**config.mk**
```make
export PLATFORM = ihp-sg13g2
export DESIGN_NAME = pipe_stage_elastic
export DESIGN_NICKNAME = d
export VERILOG_FILES = /design/src/rtl/rv_pipe_pkg.sv /design/src/rtl/sat_counter.sv /design/src/rtl/pipe_stage_elastic.sv
export SDC_FILE = /design/constraint.sdc
export NUM_CORES = 1
export LEC_CHECK = 0
export BUFFER_PORTS_ARGS = -buffer_cell sg13g2_buf_2
export CAP_MARGIN = 20
export CORE_ASPECT_RATIO = 0.75
export CORE_MARGIN = 24
export CORE_UTILIZATION = 50
export CTS_BUF_LIST = sg13g2_buf_8
export DETAILED_ROUTE_END_ITERATION = 7
export GPL_TIMING_DRIVEN = 0
export PLACE_DENSITY = 0.77
export REMOVE_ABC_BUFFERS = 1
export SLEW_MARGIN = 10
export SYNTH_ARGS = -nofsm -noshare
export SYNTH_HDL_FRONTEND = slang
export SYNTH_SLANG_ARGS = --single-unit
```
**constraint.sdc**
```tcl
create_clock -name clk -period 4.75 [get_ports clk]
set_clock_uncertainty 0.15 [all_clocks]
set_input_delay 0.475 -clock clk [delete_from_list [all_inputs] [get_ports clk]]
set_output_delay 0.475 -clock clk [all_outputs]
set_load 0.05 [all_outputs]
```
**src/rtl/rv_pipe_pkg.sv**
```systemverilog
// rtl/rv_pipe_pkg.sv - shared pipeline-stage types and constants
// Purpose: state encoding for elastic pipe stages, the bubble control word,
// and ALU op codes referenced by control payloads.
// Ports: none (package).
package rv_pipe_pkg;

  typedef enum logic [1:0] {
    ST_EMPTY = 2'd0,
    ST_ONE   = 2'd1,
    ST_TWO   = 2'd2
  } stage_state_t;

  localparam logic [3:0] ALU_ADD  = 4'h0;
  localparam logic [3:0] ALU_SUB  = 4'h1;
  localparam logic [3:0] ALU_AND  = 4'h2;
  localparam logic [3:0] ALU_OR   = 4'h3;
  localparam logic [3:0] ALU_XOR  = 4'h4;
  localparam logic [3:0] ALU_SLL  = 4'h5;
  localparam logic [3:0] ALU_SRL  = 4'h6;
  localparam logic [3:0] ALU_SRA  = 4'h7;
  localparam logic [3:0] ALU_SLT  = 4'h8;
  localparam logic [3:0] ALU_SLTU = 4'h9;

  // Bubble control: ALU add, alu_src=1 (bit 6), every side-effect flag clear.
  localparam logic [15:0] RV_NOP_CTRL = 16'h0040;

endpackage

```
**src/rtl/sat_counter.sv**
```systemverilog
// rtl/sat_counter.sv - saturating up-counter
// Purpose: counts cycles with inc=1, sticking at all-ones.
// Ports: clk, rst (async, active-high), inc (count this cycle),
//        clear (synchronous zero), count (current value).
module sat_counter #(
  parameter int WIDTH = 16
) (
  input  logic             clk,
  input  logic             rst,
  input  logic             inc,
  input  logic             clear,
  output logic [WIDTH-1:0] count
);

  always_ff @(posedge clk or posedge rst) begin
    if (rst) begin
      count <= '0;
    end else if (clear) begin
      count <= '0;
    end else if (inc && (count != {WIDTH{1'b1}})) begin
      count <= count + 1'b1;
    end
  end

endmodule

```
**src/rtl/pipe_stage_elastic.sv**
```systemverilog
// rtl/pipe_stage_elastic.sv - two-entry elastic (skid) pipeline stage
// Purpose: decouples upstream/downstream handshakes with a main slot that
// drives the outputs and a skid slot that absorbs one entry when the
// registered in_ready lags a downstream stall.
// Ports: clk, rst (async, active-high), flush (sync kill),
//        in_valid/in_ready/in_data/in_ctrl (upstream),
//        out_valid/out_ready/out_data/out_ctrl (downstream),
//        stall_cnt (saturating count of out_valid & !out_ready cycles).
module pipe_stage_elastic
  import rv_pipe_pkg::*;
#(
  parameter int                DATA_W   = 96,
  parameter int                CTRL_W   = 16,
  parameter logic [CTRL_W-1:0] NOP_CTRL = CTRL_W'(RV_NOP_CTRL),
  parameter int                CNT_W    = 16
) (
  input  logic              clk,
  input  logic              rst,
  input  logic              flush,
  input  logic              in_valid,
  output logic              in_ready,
  input  logic [DATA_W-1:0] in_data,
  input  logic [CTRL_W-1:0] in_ctrl,
  output logic              out_valid,
  input  logic              out_ready,
  output logic [DATA_W-1:0] out_data,
  output logic [CTRL_W-1:0] out_ctrl,
  output logic [CNT_W-1:0]  stall_cnt
);

  stage_state_t      st_q, st_d;
  logic [DATA_W-1:0] main_data_q, skid_data_q;
  logic [CTRL_W-1:0] main_ctrl_q, skid_ctrl_q;
  logic              in_ready_q;
  logic              accept, emit;
  logic              load_main_in, load_main_skid, load_skid;

  assign in_ready  = in_ready_q;
  assign out_valid = (st_q != ST_EMPTY);
  assign accept    = in_valid & in_ready_q;
  assign emit      = out_valid & out_ready;
  assign out_data  = main_data_q;
  // Payload slots are not cleared on drain, so control is masked instead.
  assign out_ctrl  = out_valid ? main_ctrl_q : NOP_CTRL;

  always_comb begin
    st_d           = st_q;
    load_main_in   = 1'b0;
    load_main_skid = 1'b0;
    load_skid      = 1'b0;
    case (st_q)
      ST_EMPTY: begin
        if (accept) begin
          st_d         = ST_ONE;
          load_main_in = 1'b1;
        end
      end
      ST_ONE: begin
        if (accept && emit) begin
          load_main_in = 1'b1;
        end else if (accept) begin
          st_d      = ST_TWO;
          load_skid = 1'b1;
        end else if (emit) begin
          st_d = ST_EMPTY;
        end
      end
      ST_TWO: begin
        if (emit) begin
          st_d           = ST_ONE;
          load_main_skid = 1'b1;
        end
      end
      default: st_d = ST_EMPTY;
    endcase
    // Flush wins over every handshake, including a same-cycle accept.
    if (flush) begin
      st_d           = ST_EMPTY;
      load_main_in   = 1'b0;
      load_main_skid = 1'b0;
      load_skid      = 1'b0;
    end
  end

  always_ff @(posedge clk or posedge rst) begin
    if (rst) begin
      st_q       <= ST_EMPTY;
      in_ready_q <= 1'b1;
    end else begin
      st_q       <= st_d;
      in_ready_q <= (st_d != ST_TWO);
    end
  end

  always_ff @(posedge clk or posedge rst) begin
    if (rst) begin
      main_data_q <= '0;
      main_ctrl_q <= NOP_CTRL;
      skid_data_q <= '0;
      skid_ctrl_q <= NOP_CTRL;
    end else begin
      if (load_main_in) begin
        main_data_q <= in_data;
        main_ctrl_q <= in_ctrl;
      end else if (load_main_skid) begin
        main_data_q <= skid_data_q;
        main_ctrl_q <= skid_ctrl_q;
      end
      if (load_skid) begin
        skid_data_q <= in_data;
        skid_ctrl_q <= in_ctrl;
      end
    end
  end

  sat_counter #(
    .WIDTH(CNT_W)
  ) u_stall_cnt (
    .clk  (clk),
    .rst  (rst),
    .inc  (out_valid & ~out_ready),
    .clear(1'b0),
    .count(stall_cnt)
  );

endmodule

```
**ihp-sg13g2_excerpts/config.mk**
```make
# From ihp-sg13g2/config.mk (excerpt)
# The design's config.mk overrides what is set with ?=.
export DONT_USE_CELLS += \
sg13g2_lgcp_1 \
sg13g2_sighold \
sg13g2_slgcp_1 \
sg13g2_dfrbp_2
export MIN_ROUTING_LAYER    ?= Metal2
export MAX_ROUTING_LAYER    ?= Metal5
```
**ihp-sg13g2_excerpts/tech.lef**
```lef
# From ihp-sg13g2/lef/sg13g2_tech.lef (excerpt)
LAYER Metal2
  TYPE ROUTING ;
  DIRECTION VERTICAL ;
  PITCH 0.48 ;
  WIDTH 0.20 ;
END Metal2
LAYER Metal3
  TYPE ROUTING ;
  DIRECTION HORIZONTAL ;
  PITCH 0.42 ;
  WIDTH 0.20 ;
END Metal3
LAYER Metal4
  TYPE ROUTING ;
  DIRECTION VERTICAL ;
  PITCH 0.48 ;
  WIDTH 0.20 ;
END Metal4
LAYER Metal5
  TYPE ROUTING ;
  DIRECTION HORIZONTAL ;
  PITCH 0.42 ;
  WIDTH 0.20 ;
END Metal5
# From ihp-sg13g2/lef/sg13g2_stdcell.lef (excerpt)
SITE CoreSite
  CLASS CORE ;
  SIZE 0.48 BY 3.78 ;
END CoreSite
```
**ihp-sg13g2_excerpts/setRC.tcl**
```tcl
# From ihp-sg13g2/setRC.tcl (excerpt)
# kohm/um and pF/um, for estimates until the routed wires are extracted.
set_layer_rc -layer Metal2 -resistance 2.53519E-03 -capacitance 1.69121E-04
set_layer_rc -layer Metal3 -resistance 1.54329E-03 -capacitance 1.82832E-04
set_layer_rc -layer Metal4 -resistance 6.31424E-04 -capacitance 1.66454E-04
set_layer_rc -layer Metal5 -resistance 6.84051E-04 -capacitance 8.57431E-05
set_wire_rc -signal -resistance 2.07259E-03 -capacitance 1.73072E-04
set_wire_rc -clock -resistance 2.48603E-03 -capacitance 1.44812E-04
```
**ihp-sg13g2_excerpts/cells.lib**
```liberty
/* Excerpt of the cell library that the flow read, with its values unchanged. It holds, for a
   selection of cell families, the type with the most total area after synthesis of the first run.
   It also covers part of the worst setup path after layout of the first run. Delay tables are given
   for some arcs of that path, cut to the rows and columns near its slews and loads. Further tables
   are examples, with their first few index points only. Everything else is left out. */
/* ihp-sg13g2/lib/sg13g2_stdcell_typ_1p20V_25C.lib */
library (sg13g2_stdcell_typ_1p20V_25C) {
  delay_model : table_lookup;
  capacitive_load_unit (1,pf);
  leakage_power_unit : "1pW";
  time_unit : "1ns";
  voltage_unit : "1V";
  nom_temperature : 25;
  nom_voltage : 1.2;
  operating_conditions (sg13g2_stdcell_typ_1p20V_25C) {
    process : 1;
    temperature : 25;
    voltage : 1.2;
  }
  power_lut_template (POWER_7x7ds1) {
    variable_1 : input_transition_time;
    variable_2 : total_output_net_capacitance;
  }
  lu_table_template (TIMING_DELAY_7x7ds1) {
    variable_1 : input_net_transition;
    variable_2 : total_output_net_capacitance;
  }
  power_lut_template (passive_POWER_7x1ds1) {
    variable_1 : input_transition_time;
  }
  cell (sg13g2_and2_1) {
    area : 9.072;
    cell_leakage_power : 137.61;
    pin (X) {
      direction : "output";
      function : "(A*B)";
      timing () {
        related_pin : "B";
        timing_sense : positive_unate;
        timing_type : combinational;
        cell_rise (TIMING_DELAY_7x7ds1) {
          index_1 ("0.174, 0.3294");
          index_2 ("0.001, 0.0234, 0.039");
          values ( \
            "0.12286, 0.19369, 0.237393", \
            "0.153264, 0.226618, 0.270243" \
          );
        }
      }
    }
    pin (A) {
      direction : "input";
      capacitance : 0.00254256;
    }
    pin (B) {
      direction : "input";
      capacitance : 0.00253612;
    }
  }
  cell (sg13g2_buf_1) {
    area : 7.2576;
    pin (X) {
      direction : "output";
      function : "A";
      timing () {
        related_pin : "A";
        timing_sense : positive_unate;
        timing_type : combinational;
        cell_rise (TIMING_DELAY_7x7ds1) {
          index_1 ("0.0186, 0.0966, 0.174, 0.3294");
          index_2 ("0.001, 0.0234, 0.039, 0.0648");
          values ( \
            "0.0497009, 0.115315, 0.158891, 0.230819", \
            "0.0829743, 0.149228, 0.192875, 0.26469", \
            "0.103788, 0.170779, 0.214343, 0.286279", \
            "0.132908, 0.202704, 0.246186, 0.317797" \
          );
        }
      }
    }
    pin (A) {
      direction : "input";
      capacitance : 0.00226339;
    }
  }
  cell (sg13g2_buf_2) {
    area : 9.072;
    pin (X) {
      direction : "output";
      function : "A";
      timing () {
        related_pin : "A";
        timing_sense : positive_unate;
        timing_type : combinational;
        cell_rise (TIMING_DELAY_7x7ds1) {
          index_1 ("0.0186, 0.0966");
          index_2 ("0.0468, 0.078");
          values ( \
            "0.126202, 0.169967", \
            "0.164723, 0.20844" \
          );
        }
      }
    }
    pin (A) {
      direction : "input";
      capacitance : 0.00261926;
    }
  }
  cell (sg13g2_buf_4) {
    area : 14.5152;
    cell_leakage_power : 337.354;
    pin (X) {
      direction : "output";
      function : "A";
    }
    pin (A) {
      direction : "input";
      capacitance : 0.00370215;
    }
  }
  cell (sg13g2_dfrbpq_1) {
    area : 48.9888;
    cell_leakage_power : 510.516;
    pin (Q) {
      direction : "output";
      function : "IQ";
      timing () {
        related_pin : "CLK";
        timing_sense : non_unate;
        timing_type : rising_edge;
        cell_rise (TIMING_DELAY_7x7ds1) {
          index_1 ("0.0186, 0.0966");
          index_2 ("0.0234, 0.039, 0.0648");
          values ( \
            "0.221556, 0.264872, 0.336742", \
            "0.259702, 0.303134, 0.374646" \
          );
        }
      }
    }
    pin (CLK) {
      direction : "input";
      capacitance : 0.00276968;
      internal_power () {
        rise_power (passive_POWER_7x1ds1) {
          index_1 ("0.0186, 0.0966, 0.174");
          values ( \
            "0.0110468, 0.0106605, 0.0106869" \
          );
        }
      }
    }
    pin (D) {
      direction : "input";
      capacitance : 0.00141962;
    }
    pin (RESET_B) {
      direction : "input";
      capacitance : 0.00508666;
    }
    ff (IQ,IQN) {
      clear : "RESET_B'";
      clocked_on : "CLK";
      next_state : "D";
    }
  }
  cell (sg13g2_inv_1) {
    area : 5.4432;
    pin (Y) {
      direction : "output";
      function : "!(A)";
      timing () {
        related_pin : "A";
        timing_sense : negative_unate;
        timing_type : combinational;
        cell_rise (TIMING_DELAY_7x7ds1) {
          index_1 ("0.0186, 0.0966, 0.174");
          index_2 ("0.001, 0.0234");
          values ( \
            "0.0205647, 0.0848969", \
            "0.0398334, 0.127379", \
            "0.0494593, 0.16103" \
          );
        }
      }
    }
    pin (A) {
      direction : "input";
      capacitance : 0.00286745;
    }
  }
  cell (sg13g2_mux2_1) {
    area : 18.144;
    cell_leakage_power : 246.339;
    pin (X) {
      direction : "output";
      function : "(!S*A0)+(S*A1)";
      internal_power () {
        related_pin : "S";
        rise_power (POWER_7x7ds1) {
          index_1 ("0.0186, 0.0966");
          index_2 ("0.001, 0.0234, 0.039");
          values ( \
            "0.00907677, 0.00945737, 0.00948487", \
            "0.00898543, 0.00934673, 0.00940513" \
          );
        }
      }
    }
    pin (A0) {
      direction : "input";
      capacitance : 0.00278055;
    }
    pin (A1) {
      direction : "input";
      capacitance : 0.00288461;
    }
    pin (S) {
      direction : "input";
      capacitance : 0.00505031;
    }
  }
  cell (sg13g2_nand4_1) {
    area : 10.8864;
    cell_leakage_power : 91.5718;
    pin (Y) {
      direction : "output";
      function : "!(A*B*C*D)";
    }
    pin (A) {
      direction : "input";
      capacitance : 0.00287103;
    }
    pin (B) {
      direction : "input";
      capacitance : 0.00301034;
    }
    pin (C) {
      direction : "input";
      capacitance : 0.00302907;
    }
    pin (D) {
      direction : "input";
      capacitance : 0.00299934;
    }
  }
  cell (sg13g2_nor2_2) {
    area : 10.8864;
    pin (Y) {
      direction : "output";
      function : "!(A+B)";
      timing () {
        related_pin : "B";
        timing_sense : negative_unate;
        timing_type : combinational;
        cell_fall (TIMING_DELAY_7x7ds1) {
          index_1 ("0.0966, 0.174");
          index_2 ("0.001, 0.0234");
          values ( \
            "0.0386333, 0.0870498", \
            "0.0485818, 0.112864" \
          );
        }
      }
    }
    pin (A) {
      direction : "input";
      capacitance : 0.00580332;
    }
    pin (B) {
      direction : "input";
      capacitance : 0.00560432;
    }
  }
}
```
## Word-level counts from Yosys, hierarchy flattened

Cells that the tools add are included.

- Flip-flop bits (word level): 243
- Input bits: 117
- Output and inout port bits: 130
- Word-level logic and storage cells: 43

- Add/sub/neg operators: 1
- Eq/ne operators: 4
- Multiplexer cells: 22
- Bitwise gates (word level): 4
- Reductions and logical operators: 5

Operators with widths:

| cell | number |
|---|---|
| $mux 96 | 2 |
| $mux 16 | 3 |
| $add 16x1->16 const B | 1 |
| $ne 16x16->1 const B | 1 |
| $mux 2 | 6 |
| $mux 1 | 9 |
| $pmux 2 s3 | 1 |
| $reduce_bool 2->1 | 2 |
| $and 1x1->1 | 3 |
| $eq 2x1->1 const B | 1 |
| $eq 2x2->1 const B | 1 |
| $logic_and 1x1->1 | 2 |
| $logic_not 2->1 | 1 |
| $ne 2x2->1 const B | 1 |
| $pmux 1 s2 | 1 |
| $not 1->1 | 1 |

## Logic depth before layout (Yosys ltp)

Gate-level depths: netlist of the first run.

- Word-level depth: 8
- Mapped depth: 8
- Mapped depth without buffers: 5

## Modules after synthesis

From an unflattened synthesis of the first run, not the netlist that was laid out.

- Cell total of the unflattened synthesis: 744
- Area total of the unflattened synthesis: 19933.0 um^2

Modules (own cells, without submodules):

| module | instances | cells an instance | area an instance (um^2) | sequential area each (um^2) |
|---|---|---|---|---|
| pipe_stage_elastic | 1 | 647 | 18370.8 | 11120.5 |
| sat_counter | 1 | 97 | 1562.2 | 783.8 |

## Least setup slack after synthesis of the first run

OpenSTA, ideal clock, no wires.

- Kind: reg-to-output
- Start: reg st_q[1]
- End: out out_ctrl[6]
- Data arrival time: 1.054 ns
- Data required time: 4.125 ns
- Slack: 3.071 ns
- Stages on the path, launching flop included: 6
- Path buffers: 2
- Cells stage by stage: dfrbpq_1 > buf_8 > nor2_2 > inv_1 > buf_1 > nand2_1

- Longest elaborated chain between the ends: 2

Ends and longest elaborated chain:

| item | RTL line | text |
|---|---|---|
| start: declaration | pipe_stage_elastic.sv:31 | `stage_state_t st_q, st_d;` |
| start signal: assignment | pipe_stage_elastic.sv:90 | `st_q <= st_d;` |
| $reduce_bool 2->1 | pipe_stage_elastic.sv:39 | `assign out_valid = (st_q != ST_EMPTY);` |
| net out_valid | pipe_stage_elastic.sv:24 | `output logic out_valid,` |
| $mux 16 | pipe_stage_elastic.sv:44 | `assign out_ctrl = out_valid ? main_ctrl_q : NOP_CTRL;` |
| end: declaration | pipe_stage_elastic.sv:27 | `output logic [CTRL_W-1:0] out_ctrl,` |

The timed path passes the listed nets, and every way through them passes these cells.

## Final worst setup path of the first run

- Start: reg st_q[1]
- End: out out_ctrl[14]

- Longest elaborated chain between the ends: 2

Ends and longest elaborated chain:

| item | RTL line |
|---|---|
| $reduce_bool 2->1 | pipe_stage_elastic.sv:39 |
| $mux 16 | pipe_stage_elastic.sv:44 |

Every way passes these cells.

## Cells and area after synthesis of the first run, for the excerpt's cell types

Instances and area:

| cell type | number | area of all instances (um^2) |
|---|---|---|
| dfrbpq_1 | 243 | 11904.3 |
| mux2_1 | 339 | 6150.8 |
| buf_4 | 24 | 348.4 |
| and2_1 | 17 | 154.2 |
| buf_2 | 15 | 136.1 |
| nand4_1 | 9 | 98.0 |
| inv_1 | 11 | 59.9 |
| buf_1 | 2 | 14.5 |
| nor2_2 | 1 | 10.9 |
| other types (18) | 62 | 633.2 |
| all cells | 723 | 19510.2 |

## Cell delays on the worst setup path of the routed design of the first run

Extracted parasitics: loads include the wires, and delays are computed at the effective capacitance, not at the whole load.

- Kind: reg-to-output
- Clock arrival at the launching flip-flop: 0.2687 ns

Arc by arc:

| cell type | timing arc | edge in and out | input wire delay (ns) | input slew (ns) | load capacitance (pF) | cell delay (ns) | output arrival (ns) |
|---|---|---|---|---|---|---|---|
| dfrbpq_1 | CLK to Q | rise to rise | 0.0000 | 0.0320 | 0.0347 | 0.2593 | 0.5280 |
| nor2_2 | B to Y | rise to fall | 0.0002 | 0.1458 | 0.0184 | 0.0903 | 0.6185 |
| inv_1 | A to Y | fall to rise | 0.0001 | 0.0631 | 0.0027 | 0.0373 | 0.6560 |
| buf_1 | A to X | rise to rise | 0.0000 | 0.0280 | 0.0391 | 0.1628 | 0.8188 |
| buf_1 | A to X | rise to rise | 0.0007 | 0.1644 | 0.0246 | 0.1711 | 0.9906 |
| buf_1 | A to X | rise to rise | 0.0005 | 0.1070 | 0.0416 | 0.2028 | 1.1939 |
| and2_1 | B to X | rise to rise | 0.0002 | 0.1744 | 0.0032 | 0.1297 | 1.3239 |
| buf_2 | A to X | rise to rise | 0.0000 | 0.0303 | 0.0595 | 0.1484 | 1.4723 |

- Data arrival time: 1.4744 ns
- Data required time: 4.1250 ns
- Slack: 2.6506 ns

==> insert_results.sql, run 1 <==
INSERT INTO impl_metrics (metric_group, metric, value, unit) VALUES
('critical_path', 'worstPathCellList', 'nor2_2, inv_1, buf_1, buf_1, buf_1, and2_1, buf_2', ''),
('status', 'run_status', 'finished, final reports clean', ''),
('critical_path', 'critical_path_peak_fanout', '8', ''),
('critical_path', 'startpoint_type_of_the_worst_setup_path', 'register', ''),
('clock_network', 'worst_skew_pair.late_latency', '0.27', 'ns'),
('clock_network', 'tritoncts.num_buffers', '40', ''),
('clock_network', 'cts_tree', 'done', ''),
('clock_network', 'postCtsSetupRepairBufs', '0', ''),
('clock_network', 'cts.sinks', '243', ''),
('critical_path', 'cp_slowest_cell', 'dfrbpq_1', ''),
('critical_path', 'cp_startpoint', 'st_q[1]', ''),
('finish', 'fin_util', '0.604', ''),
('drt', 'drc', '0', ''),
('global_route', 'global_route.usage.total', '0.0822', ''),
('sta', 'totalNegativeSetupSlack', '0', 'ns'),
('critical_path', 'timing.critical_path.buf_inv', '5', ''),
('drt', 'route.final.wire_length', '38.6', 'mm'),
('yosys', 'syn_avg_cell_area', '27.0', 'µm²'),
('finish', 'area_growth_syn_to_layout', '17.4', '%'),
('finish', 'share_of_cells_above_drive_strength_1', '0.271', ''),
('global_route', 'via_count_of_the_first_global_routing_pass', '7479', ''),
('hold_path', 'worst_hold_startpoint', 'skid_ctrl_q[6]', ''),
('die', 'floorplan.rows', '44', ''),
('critical_path', 'crit_path_max_incr_delay', '0.26', 'ns'),
('hold_path', 'min_path_type', 'reg2reg', ''),
('drt', 'post_drt_via_cell_ratio', '6.11', ''),
('die', 'chipHeight', '219', 'µm'),
('placed_design', 'routabilityCongestion', '0.581', ''),
('global_route', 'maximum_number_of_pins_on_one_net_before_global_route_repair', '9', ''),
('critical_path', 'cpLargestDelayFamily', 'buffers and inverters', ''),
('placed_design', 'buffer_ports.inserted', '246', ''),
('global_route', 'wire_length_of_the_first_global_routing_pass', '57.2', 'mm'),
('yosys', 'ys_seq_elements', '243', ''),
('placed_design', 'detailed_place_hpwl', '30.5', 'mm'),
('clock_network', 'clk_pin_slew', '0.03', 'ns'),
('yosys', 'ys.warnings.count', '1', ''),
('yosys', 'netlist_area', '0.0195', 'mm²'),
('sta', 'setup-violations-final', '0', ''),
('die', 'ios', '247', ''),
('yosys', 'synth.distinct_cells', '27', ''),
('global_route', 'remaining_overflow_grt', '0', ''),
('critical_path', 'setup.worst_path.class', 'reg2out', ''),
('yosys', 'postSynthCellCount', '723', ''),
('finish', 'final_area', '0.0229', 'mm²'),
('sta', 'period_share', '0.442', ''),
('sta', 'drv_fanout', '0', ''),
('sta', 'worst_max_slew_margin_expressed_relative_to_the_limit', '0.887', ''),
('power_and_ir_drop', 'peakVddDrop', '0.00388', 'V'),
('die', 'floorplan.die_area', '0.0605', 'mm²'),
('drt', 'postRouteAntennaNets', '0', ''),
('clock_network', 'cts_max_level', '3', ''),
('drt', 'detailroute.via_count', '6550', ''),
('sta', 'slew_violations', '0', ''),
('drt', 'detailedRoute.firstIterationViolations', '272', ''),
('die', 'floorplan.die.width', '276', 'µm'),
('sta', 'max_freq', '476', 'MHz'),
('clock_network', 'cts_hold_buf', '0', ''),
('die', 'floorplan.initialDensity', '0.514', ''),
('yosys', 'ys_seq_area_frac', '0.610', ''),
('sta', 'rsz0062_at_grt', 'no', ''),
('critical_path', 'critical_path_arrival', '1.47', 'ns'),
('drt', 'wl_per_cell', '36.0', 'µm'),
('critical_path', 'crit_path_end_kind', 'output port', ''),
('sta', 'fin_crit', '2.10', 'ns'),
('clock_network', 'clockBufferDepth', '3', ''),
('sta', 'holdWs', '0.137', 'ns'),
('placed_design', 'postPlaceCellArea', '0.0219', 'mm²'),
('clock_network', 'cts_root_buf', 'buf_8', ''),
('placed_design', 'preCtsSetupSlack', '2.46', 'ns'),
('finish', 'final_net_count', '1189', ''),
('die', 'core_region_area', '0.0379', 'mm²'),
('sta', 'report.final.hold_viol_count', '0', ''),
('power_and_ir_drop', 'power.static_leakage', '1120', 'nW'),
('critical_path', 'required', '4.12', 'ns'),
('sta', 'tightest_slew', '0.284', 'ns'),
('job', 'drv_cap', '0', ''),
('clock_network', 'cts_resized', '0', ''),
('drt', 'first_pass_iters', '4', ''),
('power_and_ir_drop', 'p_per_area', '256', 'mW/mm²'),
('critical_path', 'critical_path.reg2reg.startpoint', 'st_q[1]', ''),
('critical_path', 'cpMostUsedCell', 'buf_1', ''),
('die', 'taps', '0', ''),
('finish', 'antennaDiodeCount', '0', ''),
('global_route', 'number_of_antenna_violations_at_the_first_check_in_global_routing', '0', ''),
('sta', 'crit_path_setup_slack_layout', '2.65', 'ns');
==> power by group <==
group	internal, mW	switching (mW)
Sequential	3.43	0.185
Combinational	0.498	0.623
Clock	0.639	0.500
Total	4.56	1.31
==> worst min-delay path: stages (launching register included) <==
cell and delay (ns):
dfrbpq_1 0.18, nand2_1 0.04, o21ai_1 0.04
==> cell families (layout without fill, tap and decap cells) <==
group           count (synthesis)  after routing  synth area share
xor+xnor                        4              4           0.00298
buf+inv                        55            404            0.0323
simple gates                   67             67            0.0321
mux                           339            339             0.315
compound gates                 15             15           0.00725
flops                         243            243             0.610
==> sequential cells by signal, indices dropped and copies added (netlist names) <==
name	count
in_ready	1
main_ctrl_q	16
out_data	96
skid_ctrl_q	16
skid_data_q	96
st_q	2
u_stall_cnt.count	16
==> cell usage after synthesis <==
library cell,number,area [µm²]
or4_1,1,14.5
nor4_2,1,21.8
and3_1,1,12.7
nand4_1,9,98.0
nor2_1,8,58.1
o21ai_1,5,45.4
nor4_1,1,10.9
buf_2,15,136
nor2b_2,1,12.7
or3_1,1,12.7
a22oi_1,1,10.8
buf_4,24,348
inv_1,11,59.9
buf_8,3,70.8
nand3_1,9,81.6
nand2_1,9,65.3
dfrbpq_1,243,11900
mux2_1,339,6150
xnor2_1,4,58.1
a21o_1,1,12.7
a21oi_1,8,72.6
nor2b_1,4,36.3
nor2_2,1,10.9
buf_1,2,14.5
nor3_1,1,9.07
and2_1,17,154
nand2b_1,3,27.2
==> cells in the final DEF, fill, tap and decap left out, drive strengths merged <==
| master | instances |
|---|---|
| dfrbpq | 243 |
| a21o | 1 |
| nand2b | 3 |
| and2 | 17 |
| buf | 392 |
| a22oi | 1 |
| o21ai | 5 |
| nand3 | 9 |
| nor4 | 2 |
| or4 | 1 |
| nand2 | 9 |
| a21oi | 8 |
| nor2 | 9 |
| nor2b | 5 |
| mux2 | 339 |
| inv | 12 |
| and3 | 1 |
| nor3 | 1 |
| or3 | 1 |
| xnor2 | 4 |
| nand4 | 9 |
==> per-layer routing <==
metal,track usage,vias to the layer above,wire (µm)
Metal5,0,-,0
Metal3,0.142,25,18400
Metal4,0,0,120
Metal1,-,3487,-
Metal2,0.192,3038,20100
==> layout make-up <==
cell class              instances  area, µm²
clock buffers                  41        967
multi-input cells             425       6980
repair buffers                351       2990
fillers                      1773      15000
clock inverters                 1       10.9
inverters                      11       59.9
flip-flops and latches        243      11900
==> metrics by stage <==
step,power [mW],std cells
global placement,4.88,925
floorplan,4.49,679
detailed placement,4.77,1030
finish,5.87,1072
global route,6.07,1072
CTS,5.91,1072
==> worst paths after layout <==
path	end	slack, ns	cells past startpoint
worst max-delay path	out_ctrl[14]	2.65	7
worst min-delay path	skid_ctrl_q[6]	0.14	2
worst max register to register	skid_ctrl_q[3]	2.90	7
worst min register to register	skid_ctrl_q[6]	0.14	2
max in group asynchronous	skid_data_q[55]	2.91	7
min in group asynchronous	skid_data_q[8]	0.57	4
No activity file was read; power rests on OpenSTA's default activity.
==> inputs of run 2 (changes only) <==
--- a/config.mk
+++ b/config.mk
@@ -5,6 +5,7 @@
 export SDC_FILE = /design/constraint.sdc
 export NUM_CORES = 1
 export LEC_CHECK = 0
+export ABC_AREA = 1
 export BUFFER_PORTS_ARGS = -buffer_cell sg13g2_buf_2
 export CAP_MARGIN = 20
 export CORE_ASPECT_RATIO = 0.75
@@ -13,7 +14,7 @@
 export CTS_BUF_LIST = sg13g2_buf_8
 export DETAILED_ROUTE_END_ITERATION = 7
 export GPL_TIMING_DRIVEN = 0
-export PLACE_DENSITY = 0.77
+export PLACE_DENSITY = 0.74
 export REMOVE_ABC_BUFFERS = 1
 export SLEW_MARGIN = 10
 export SYNTH_ARGS = -nofsm -noshare
==> constraint.sdc (replaced) <==
create_clock -name clk -period 2 [get_ports clk]
set_clock_uncertainty 0.15 [all_clocks]
set_input_delay 0.2 -clock clk [delete_from_list [all_inputs] [get_ports clk]]
set_output_delay 0.2 -clock clk [all_outputs]
set_load 0.05 [all_outputs]
==> run 2 against run 1 <==
First-iteration DRC count up 77%; area after synthesis down 0.66%; routed wire length up 25%; combinational power rose to 2.6 times the previous value; sequential share of layout area down 5.3 points; hold slack worse by 0.10 ns; die area down 0.53%; critical endpoint is now u_stall_cnt.count[11]; global-route usage up 2.0 points; largest power group unchanged; largest cell class unchanged; via count up 48%.
==> insert_results.sql, run 2 <==
INSERT INTO impl_metrics (metric_group, metric, value, unit) VALUES
('die', 'chipHeight', '219', 'µm'),
('drt', 'post_drt_via_cell_ratio', '5.91', ''),
('yosys', 'yosys-top-cells-count', 'o21ai_1, dfrbpq_1, nand2_1, nor2_1, inv_1', ''),
('finish', 'final_cell_mix', 'o21ai_1, buf_2, dfrbpq_1', ''),
('yosys', 'postSynthCellCount', '1143', ''),
('sta', 'drv_fanout', '0', ''),
('yosys', 'synth.most_common_cell', 'o21ai_1', ''),
('critical_path', 'required', '1.98', 'ns'),
('sta', 'crit_path_setup_slack_layout', '0.0826', 'ns'),
('critical_path', 'setup.worst_path.class', 'reg2reg', ''),
('drt', 'drt-metal2-wl', '25.5', 'mm'),
('placed_design', 'preCtsSetupSlack', '-1.41', 'ns'),
('finish', 'nFillCells', '1782', ''),
('sta', 'worst_max_slew_margin_expressed_relative_to_the_limit', '0.899', ''),
('die', 'ios', '247', ''),
('critical_path', 'critical_path.reg2reg.startpoint', 'u_stall_cnt.count[0]', ''),
('global_route', 'remaining_overflow_grt', '0', ''),
('drt', 'detailroute.via_count', '9680', ''),
('hold_path', 'holdPathEnd', 'st_q[0]', ''),
('clock_network', 'cts.sinks', '243', ''),
('critical_path', 'crit_path_max_incr_delay', '0.23', 'ns'),
('finish', 'share_of_cells_above_drive_strength_1', '0.207', ''),
('critical_path', 'crit_path_end_kind', 'register', ''),
('power_and_ir_drop', 'power.static_leakage', '960', 'nW'),
('yosys', 'syn_avg_cell_area', '17.0', 'µm²'),
('finish', 'area_growth_syn_to_layout', '31.8', '%'),
('placed_design', 'buffer_ports.inserted', '246', ''),
('die', 'floorplan.die_area', '0.0602', 'mm²'),
('sta', 'tightest_slew', '0.254', 'ns'),
('clock_network', 'worst_skew_pair.late_latency', '0.27', 'ns'),
('yosys', 'ys.warnings.count', '1', ''),
('yosys', 'synth_area_leader_cell', 'dfrbpq_1', ''),
('clock_network', 'clockBufferDepth', '3', ''),
('hold_path', 'min_path_type', 'in2reg', ''),
('drt', 'postRouteAntennaNets', '0', ''),
('yosys', 'netlist_area', '0.0194', 'mm²'),
('job', 'drv_cap', '0', ''),
('sta', 'period_share', '0.959', ''),
('sta', 'max_freq', '522', 'MHz'),
('finish', 'final_net_count', '1754', ''),
('sta', 'totalNegativeSetupSlack', '0', 'ns'),
('drt', 'route.final.wire_length', '48.3', 'mm'),
('critical_path', 'cp_startpoint', 'u_stall_cnt.count[0]', ''),
('placed_design', 'routabilityCongestion', '0.563', ''),
('power_and_ir_drop', 'p_per_area', '559', 'mW/mm²'),
('drt', 'metal4_length', '1.21', 'mm'),
('sta', 'slew_violations', '0', ''),
('placed_design', 'detailed_place_hpwl', '35.5', 'mm'),
('critical_path', 'worstPathCellList', 'nand2_2, nor3_2, nand4_1, nor3_2, nand3_1, nand2b_1, o21ai_1, buf_1, buf_2, nand2_1, o21ai_1', ''),
('drt', 'wl_metal3', '21.6', 'mm'),
('die', 'floorplan.initialDensity', '0.513', ''),
('yosys', 'synth_top_flop_cell', 'dfrbpq_1', ''),
('critical_path', 'timing.rr.end', 'u_stall_cnt.count[11]', ''),
('global_route', 'maximum_number_of_pins_on_one_net_before_global_route_repair', '9', ''),
('critical_path', 'cp_slowest_cell', 'dfrbpq_1', ''),
('clock_network', 'cts_max_level', '3', ''),
('power_and_ir_drop', 'post-layout-total-power', '14.3', 'mW'),
('critical_path', 'reg2regPathDepth', '11', ''),
('hold_path', 'hold_depth', '4', ''),
('hold_path', 'worst_hold_startpoint', 'in_valid', ''),
('yosys', 'synth.distinct_cells', '21', ''),
('power_and_ir_drop', 'peakVddDrop', '0.00846', 'V'),
('status', 'run_status', 'finished, final reports clean', ''),
('global_route', 'wire_length_of_the_first_global_routing_pass', '72.6', 'mm'),
('die', 'core_region_area', '0.0378', 'mm²'),
('clock_network', 'tritoncts.num_buffers', '40', ''),
('sta', 'holdWs', '0.0373', 'ns'),
('global_route', 'global_route.usage.total', '0.103', ''),
('global_route', 'via_count_of_the_first_global_routing_pass', '9858', ''),
('drt', 'wl_per_cell', '29.5', 'µm'),
('yosys', 'synth_largest_type_area_fraction', '0.614', ''),
('yosys', 'ys_seq_area_frac', '0.614', ''),
('sta', 'setup-violations-final', '0', ''),
('drt', 'drc', '0', ''),
('clock_network', 'clk_pin_slew', '0.03', 'ns'),
('finish', 'antennaDiodeCount', '0', ''),
('sta', 'rsz0062_at_grt', 'no', ''),
('yosys', 'synth_area_leaders', 'dfrbpq_1, o21ai_1, nand2_1', ''),
('sta', 'fin_crit', '1.92', 'ns'),
('die', 'floorplan.rows', '44', ''),
('critical_path', 'critical_path_arrival', '1.90', 'ns'),
('clock_network', 'cts_root_buf', 'buf_8', ''),
('critical_path', 'startpoint_type_of_the_worst_setup_path', 'register', ''),
('clock_network', 'cts_tree', 'done', ''),
('drt', 'first_pass_iters', '5', ''),
('die', 'floorplan.die.width', '275', 'µm'),
('finish', 'layout_commonest_cell', 'o21ai_1', ''),
('critical_path', 'critical_path_peak_fanout', '8', ''),
('sta', 'report.final.hold_viol_count', '0', ''),
('drt', 'detailedRoute.firstIterationViolations', '482', ''),
('finish', 'seq_area', '0.0119', 'mm²'),
('critical_path', 'r2r_slack', '0.08', 'ns'),
('global_route', 'number_of_antenna_violations_at_the_first_check_in_global_routing', '0', ''),
('die', 'taps', '0', ''),
('yosys', 'ys_seq_elements', '243', ''),
('finish', 'area_of_combinational_cells_with_multiple_inputs', '0.00639', 'mm²');
run 2: area by class of cell:
cell class | instances | share of cell area
flip-flops and latches | 243 | 0.466
multi-input cells | 729 | 0.250
repair buffers | 527 | 0.224
clock buffers | 41 | 0.0379
inverters | 96 | 0.0210
clock inverters | 1 | 0.000426
run 2: cells by family (layout without fill, tap and decap cells):
group	Yosys count	in the layout	share of synthesized area
buffers and inverters	171	665	0.0568
and+or+nand+nor	367	367	0.142
DFF	243	243	0.614
xor gates and xnor gates	8	8	0.00599
muxes	31	31	0.0290
AOI/OAI and AO/OA	323	323	0.151
run 2: per-layer routing:
layer   vias up  share of wire  global-route usage
Metal5        -        0.00077                   0
Metal4        2          0.025            0.000928
Metal3      223           0.45               0.164
Metal2     4539           0.53               0.255
Metal1     4916              -                   -
run 2: worst max-delay path: cells and delay by family, from the launching register on:
family / cells / cell delay [ns]
buffers and inverters: 2 / 0.32
DFF: 1 / 0.23
and+or+nand+nor: 7 / 0.93
AOI/OAI and AO/OA: 2 / 0.15
run 2: report_power, final:
group / internal [mW] / switching, mW
clock network: 1.52 / 1.23
logic: 1.02 / 1.88
registers: 8.21 / 0.426
total: 10.7 / 3.54
run 2: what timing repair did:
item | 4_1_cts | 5_1_grt
hold buffers | 114 | 0
hold endpoints to repair | 223 | 0
setup buffers | 6 | 5
pin swaps | 2 | 2
resized for setup | 74 | 25
setup endpoints to repair | 125 | 109
run 2: worst max-delay path by stage:
stage,end,slack [ns],cells after the start
after floorplan,out_data[0],-7.33,9
after global placement,out_data[0],-17.37,9
after detailed placement,out_data[76],-1.41,20
after CTS,out_data[48],0.006,17
after global routing,out_data[18],0.002,15
final,u_stall_cnt.count[11],0.08,11
run 2: through the flow:
step	utilization	cells	cell area, µm²
4_1_cts	0.672	1632	25400
6_report	0.676	1637	25500
3_3_place_gp	0.557	1314	21000
2_1_floorplan	-	1068	18800
3_5_place_dp	0.588	1473	22200
5_1_grt	0.676	1637	25500
==> inputs of run 3 (changes only) <==
--- a/config.mk
+++ b/config.mk
@@ -6,7 +6,7 @@
 export NUM_CORES = 1
 export LEC_CHECK = 0
 export ABC_AREA = 1
-export BUFFER_PORTS_ARGS = -buffer_cell sg13g2_buf_2
+export BUFFER_PORTS_ARGS = -buffer_cell sg13g2_buf_4
 export CAP_MARGIN = 20
 export CORE_ASPECT_RATIO = 0.75
 export CORE_MARGIN = 24
==> run 3 against run 2 <==
Critical endpoint is now u_stall_cnt.count[10]; via count fell by 2.3%; sequential power about the same; fmax decreased by 0.48%; non-clock buffer count shrank 5; cell area increased by 4.6%; highest routed layer is now Metal4; critical path type unchanged; clock power about the same.
==> insert_results.sql, run 3 (synthesis results as in run 2) <==
INSERT INTO impl_metrics (metric_group, metric, value, unit) VALUES
('clock_network', 'clk_pin_slew', '0.03', 'ns'),
('sta', 'tightest_slew', '0.254', 'ns'),
('drt', 'detailedRoute.firstIterationViolations', '514', ''),
('finish', 'final_net_count', '1749', ''),
('hold_path', 'min_path_type', 'in2reg', ''),
('placed_design', 'buffer_ports.inserted', '246', ''),
('critical_path', 'required', '1.99', 'ns'),
('sta', 'setup-violations-final', '0', ''),
('die', 'chipHeight', '219', 'µm'),
('sta', 'holdWs', '0.0402', 'ns'),
('critical_path', 'critical_path_arrival', '1.92', 'ns'),
('finish', 'layout_commonest_cell', 'o21ai_1', ''),
('placed_design', 'preCtsSetupSlack', '-1.46', 'ns'),
('finish', 'final_area', '0.0267', 'mm²'),
('clock_network', 'cts_max_level', '3', ''),
('critical_path', 'startpoint_type_of_the_worst_setup_path', 'register', ''),
('placed_design', 'routabilityCongestion', '0.563', ''),
('global_route', 'via_count_of_the_first_global_routing_pass', '9703', ''),
('sta', 'worst_max_slew_margin_expressed_relative_to_the_limit', '0.899', ''),
('finish', 'antennaDiodeCount', '0', ''),
('die', 'taps', '0', ''),
('die', 'ios', '247', ''),
('drt', 'drt-metal2-wl', '25.1', 'mm'),
('drt', 'first_pass_iters', '4', ''),
('global_route', 'remaining_overflow_grt', '0', ''),
('drt', 'highest-signal-layer', 'Metal4', ''),
('die', 'floorplan.die.width', '275', 'µm'),
('sta', 'report.final.hold_viol_count', '0', ''),
('critical_path', 'crit_path_end_kind', 'register', ''),
('sta', 'max_freq', '519', 'MHz'),
('critical_path', 'critical_path_peak_fanout', '8', ''),
('finish', 'share_of_cells_above_drive_strength_1', '0.205', ''),
('finish', 'area_growth_syn_to_layout', '37.9', '%'),
('global_route', 'global_route.usage.total', '0.100', ''),
('drt', 'metal4_length', '726', 'µm'),
('sta', 'fin_crit', '1.93', 'ns'),
('finish', 'final_cell_mix', 'o21ai_1, buf_4, dfrbpq_1', ''),
('job', 'drv_cap', '0', ''),
('clock_network', 'tritoncts.num_buffers', '40', ''),
('drt', 'detailroute.via_count', '9461', ''),
('clock_network', 'worst_skew_pair.late_latency', '0.28', 'ns'),
('critical_path', 'setup.worst_path.class', 'reg2reg', ''),
('drt', 'wl_metal3', '21.6', 'mm'),
('placed_design', 'detailed_place_hpwl', '35.3', 'mm'),
('sta', 'drv_fanout', '0', ''),
('sta', 'period_share', '0.963', ''),
('power_and_ir_drop', 'p_per_area', '545', 'mW/mm²'),
('power_and_ir_drop', 'peakVddDrop', '0.00662', 'V'),
('status', 'run_status', 'finished, final reports clean', ''),
('die', 'floorplan.rows', '44', ''),
('clock_network', 'clockBufferDepth', '3', ''),
('drt', 'postRouteAntennaNets', '0', ''),
('die', 'floorplan.die_area', '0.0602', 'mm²'),
('global_route', 'number_of_antenna_violations_at_the_first_check_in_global_routing', '0', ''),
('power_and_ir_drop', 'power.static_leakage', '928', 'nW'),
('finish', 'fin_util', '0.708', ''),
('sta', 'totalNegativeSetupSlack', '0', 'ns'),
('global_route', 'maximum_number_of_pins_on_one_net_before_global_route_repair', '9', ''),
('drt', 'wl_per_cell', '29.1', 'µm'),
('finish', 'final_cell_count_no_fill', '1632', ''),
('global_route', 'wire_length_of_the_first_global_routing_pass', '71.1', 'mm'),
('drt', 'route.final.wire_length', '47.5', 'mm'),
('sta', 'crit_path_setup_slack_layout', '0.0734', 'ns'),
('clock_network', 'cts.sinks', '243', ''),
('die', 'floorplan.initialDensity', '0.513', ''),
('power_and_ir_drop', 'post-layout-total-power', '14.6', 'mW'),
('drt', 'post_drt_via_cell_ratio', '5.80', ''),
('placed_design', 'placedCellCount', '1467', ''),
('sta', 'slew_violations', '0', ''),
('placed_design', 'postPlaceCellArea', '0.0235', 'mm²'),
('die', 'core_region_area', '0.0378', 'mm²'),
('drt', 'drc', '0', ''),
('clock_network', 'cts_tree', 'done', ''),
('clock_network', 'cts_root_buf', 'buf_8', '');
## run 3: what timing repair did
item | in CTS | in global routing
gates resized for setup | 50 | 30
setup endpoints to repair | 123 | 115
pin swaps | 1 | 2
endpoints found under the hold margin | 225 | 0
gates cloned | 0 | 0
setup buffers | 2 | 9
hold buffers | 114 | 0
## run 3: area by class of cell
cell class | instances | area [µm²]
clock inverter | 1 | 10.9
timing repair buffer | 522 | 6910
clock buffer | 41 | 967
fill | 1662 | 11000
inverter | 96 | 537
sequential | 243 | 11900
multi-input combinational | 729 | 6390
## run 3: routing by layer
| layer | vias to the layer above | GRT usage |
|---|---|---|
| Metal1 | 4894 | - |
| Metal2 | 4417 | 0.245 |
| Metal3 | 150 | 0.165 |
| Metal4 | 0 | 0.000500 |
| Metal5 | - | 0 |
## run 3: where the power goes
part	total [mW]	switching (mW)	internal, mW
logic	3.17	1.89	1.29
registers	8.65	0.443	8.21
clock network	2.73	1.21	1.52
## run 3: critical path, cell delays in order (launching register included)
cell      delay (ns)
dfrbpq_1        0.23
nand2_2         0.10
nor3_2          0.16
nand4_1         0.18
nor3_2          0.17
nand3_1         0.18
nand2b_1        0.13
o21ai_1         0.08
buf_1           0.14
buf_2           0.15
nand2_1         0.07
o21ai_1         0.05
## run 3: worst paths after layout
kind | from | depth (start not counted) | end | slack (ns)
min in group asynchronous | rst | 4 | skid_data_q[82] | 0.34
max in group asynchronous | rst | 7 | skid_data_q[32] | 0.41
worst min-delay path | out_ready | 3 | out_data[2] | 0.04
worst min register to register | main_ctrl_q[4] | 2 | main_ctrl_q[4] | 0.14
worst max register to register | u_stall_cnt.count[0] | 11 | u_stall_cnt.count[10] | 0.07
worst max-delay path | u_stall_cnt.count[0] | 11 | u_stall_cnt.count[10] | 0.07
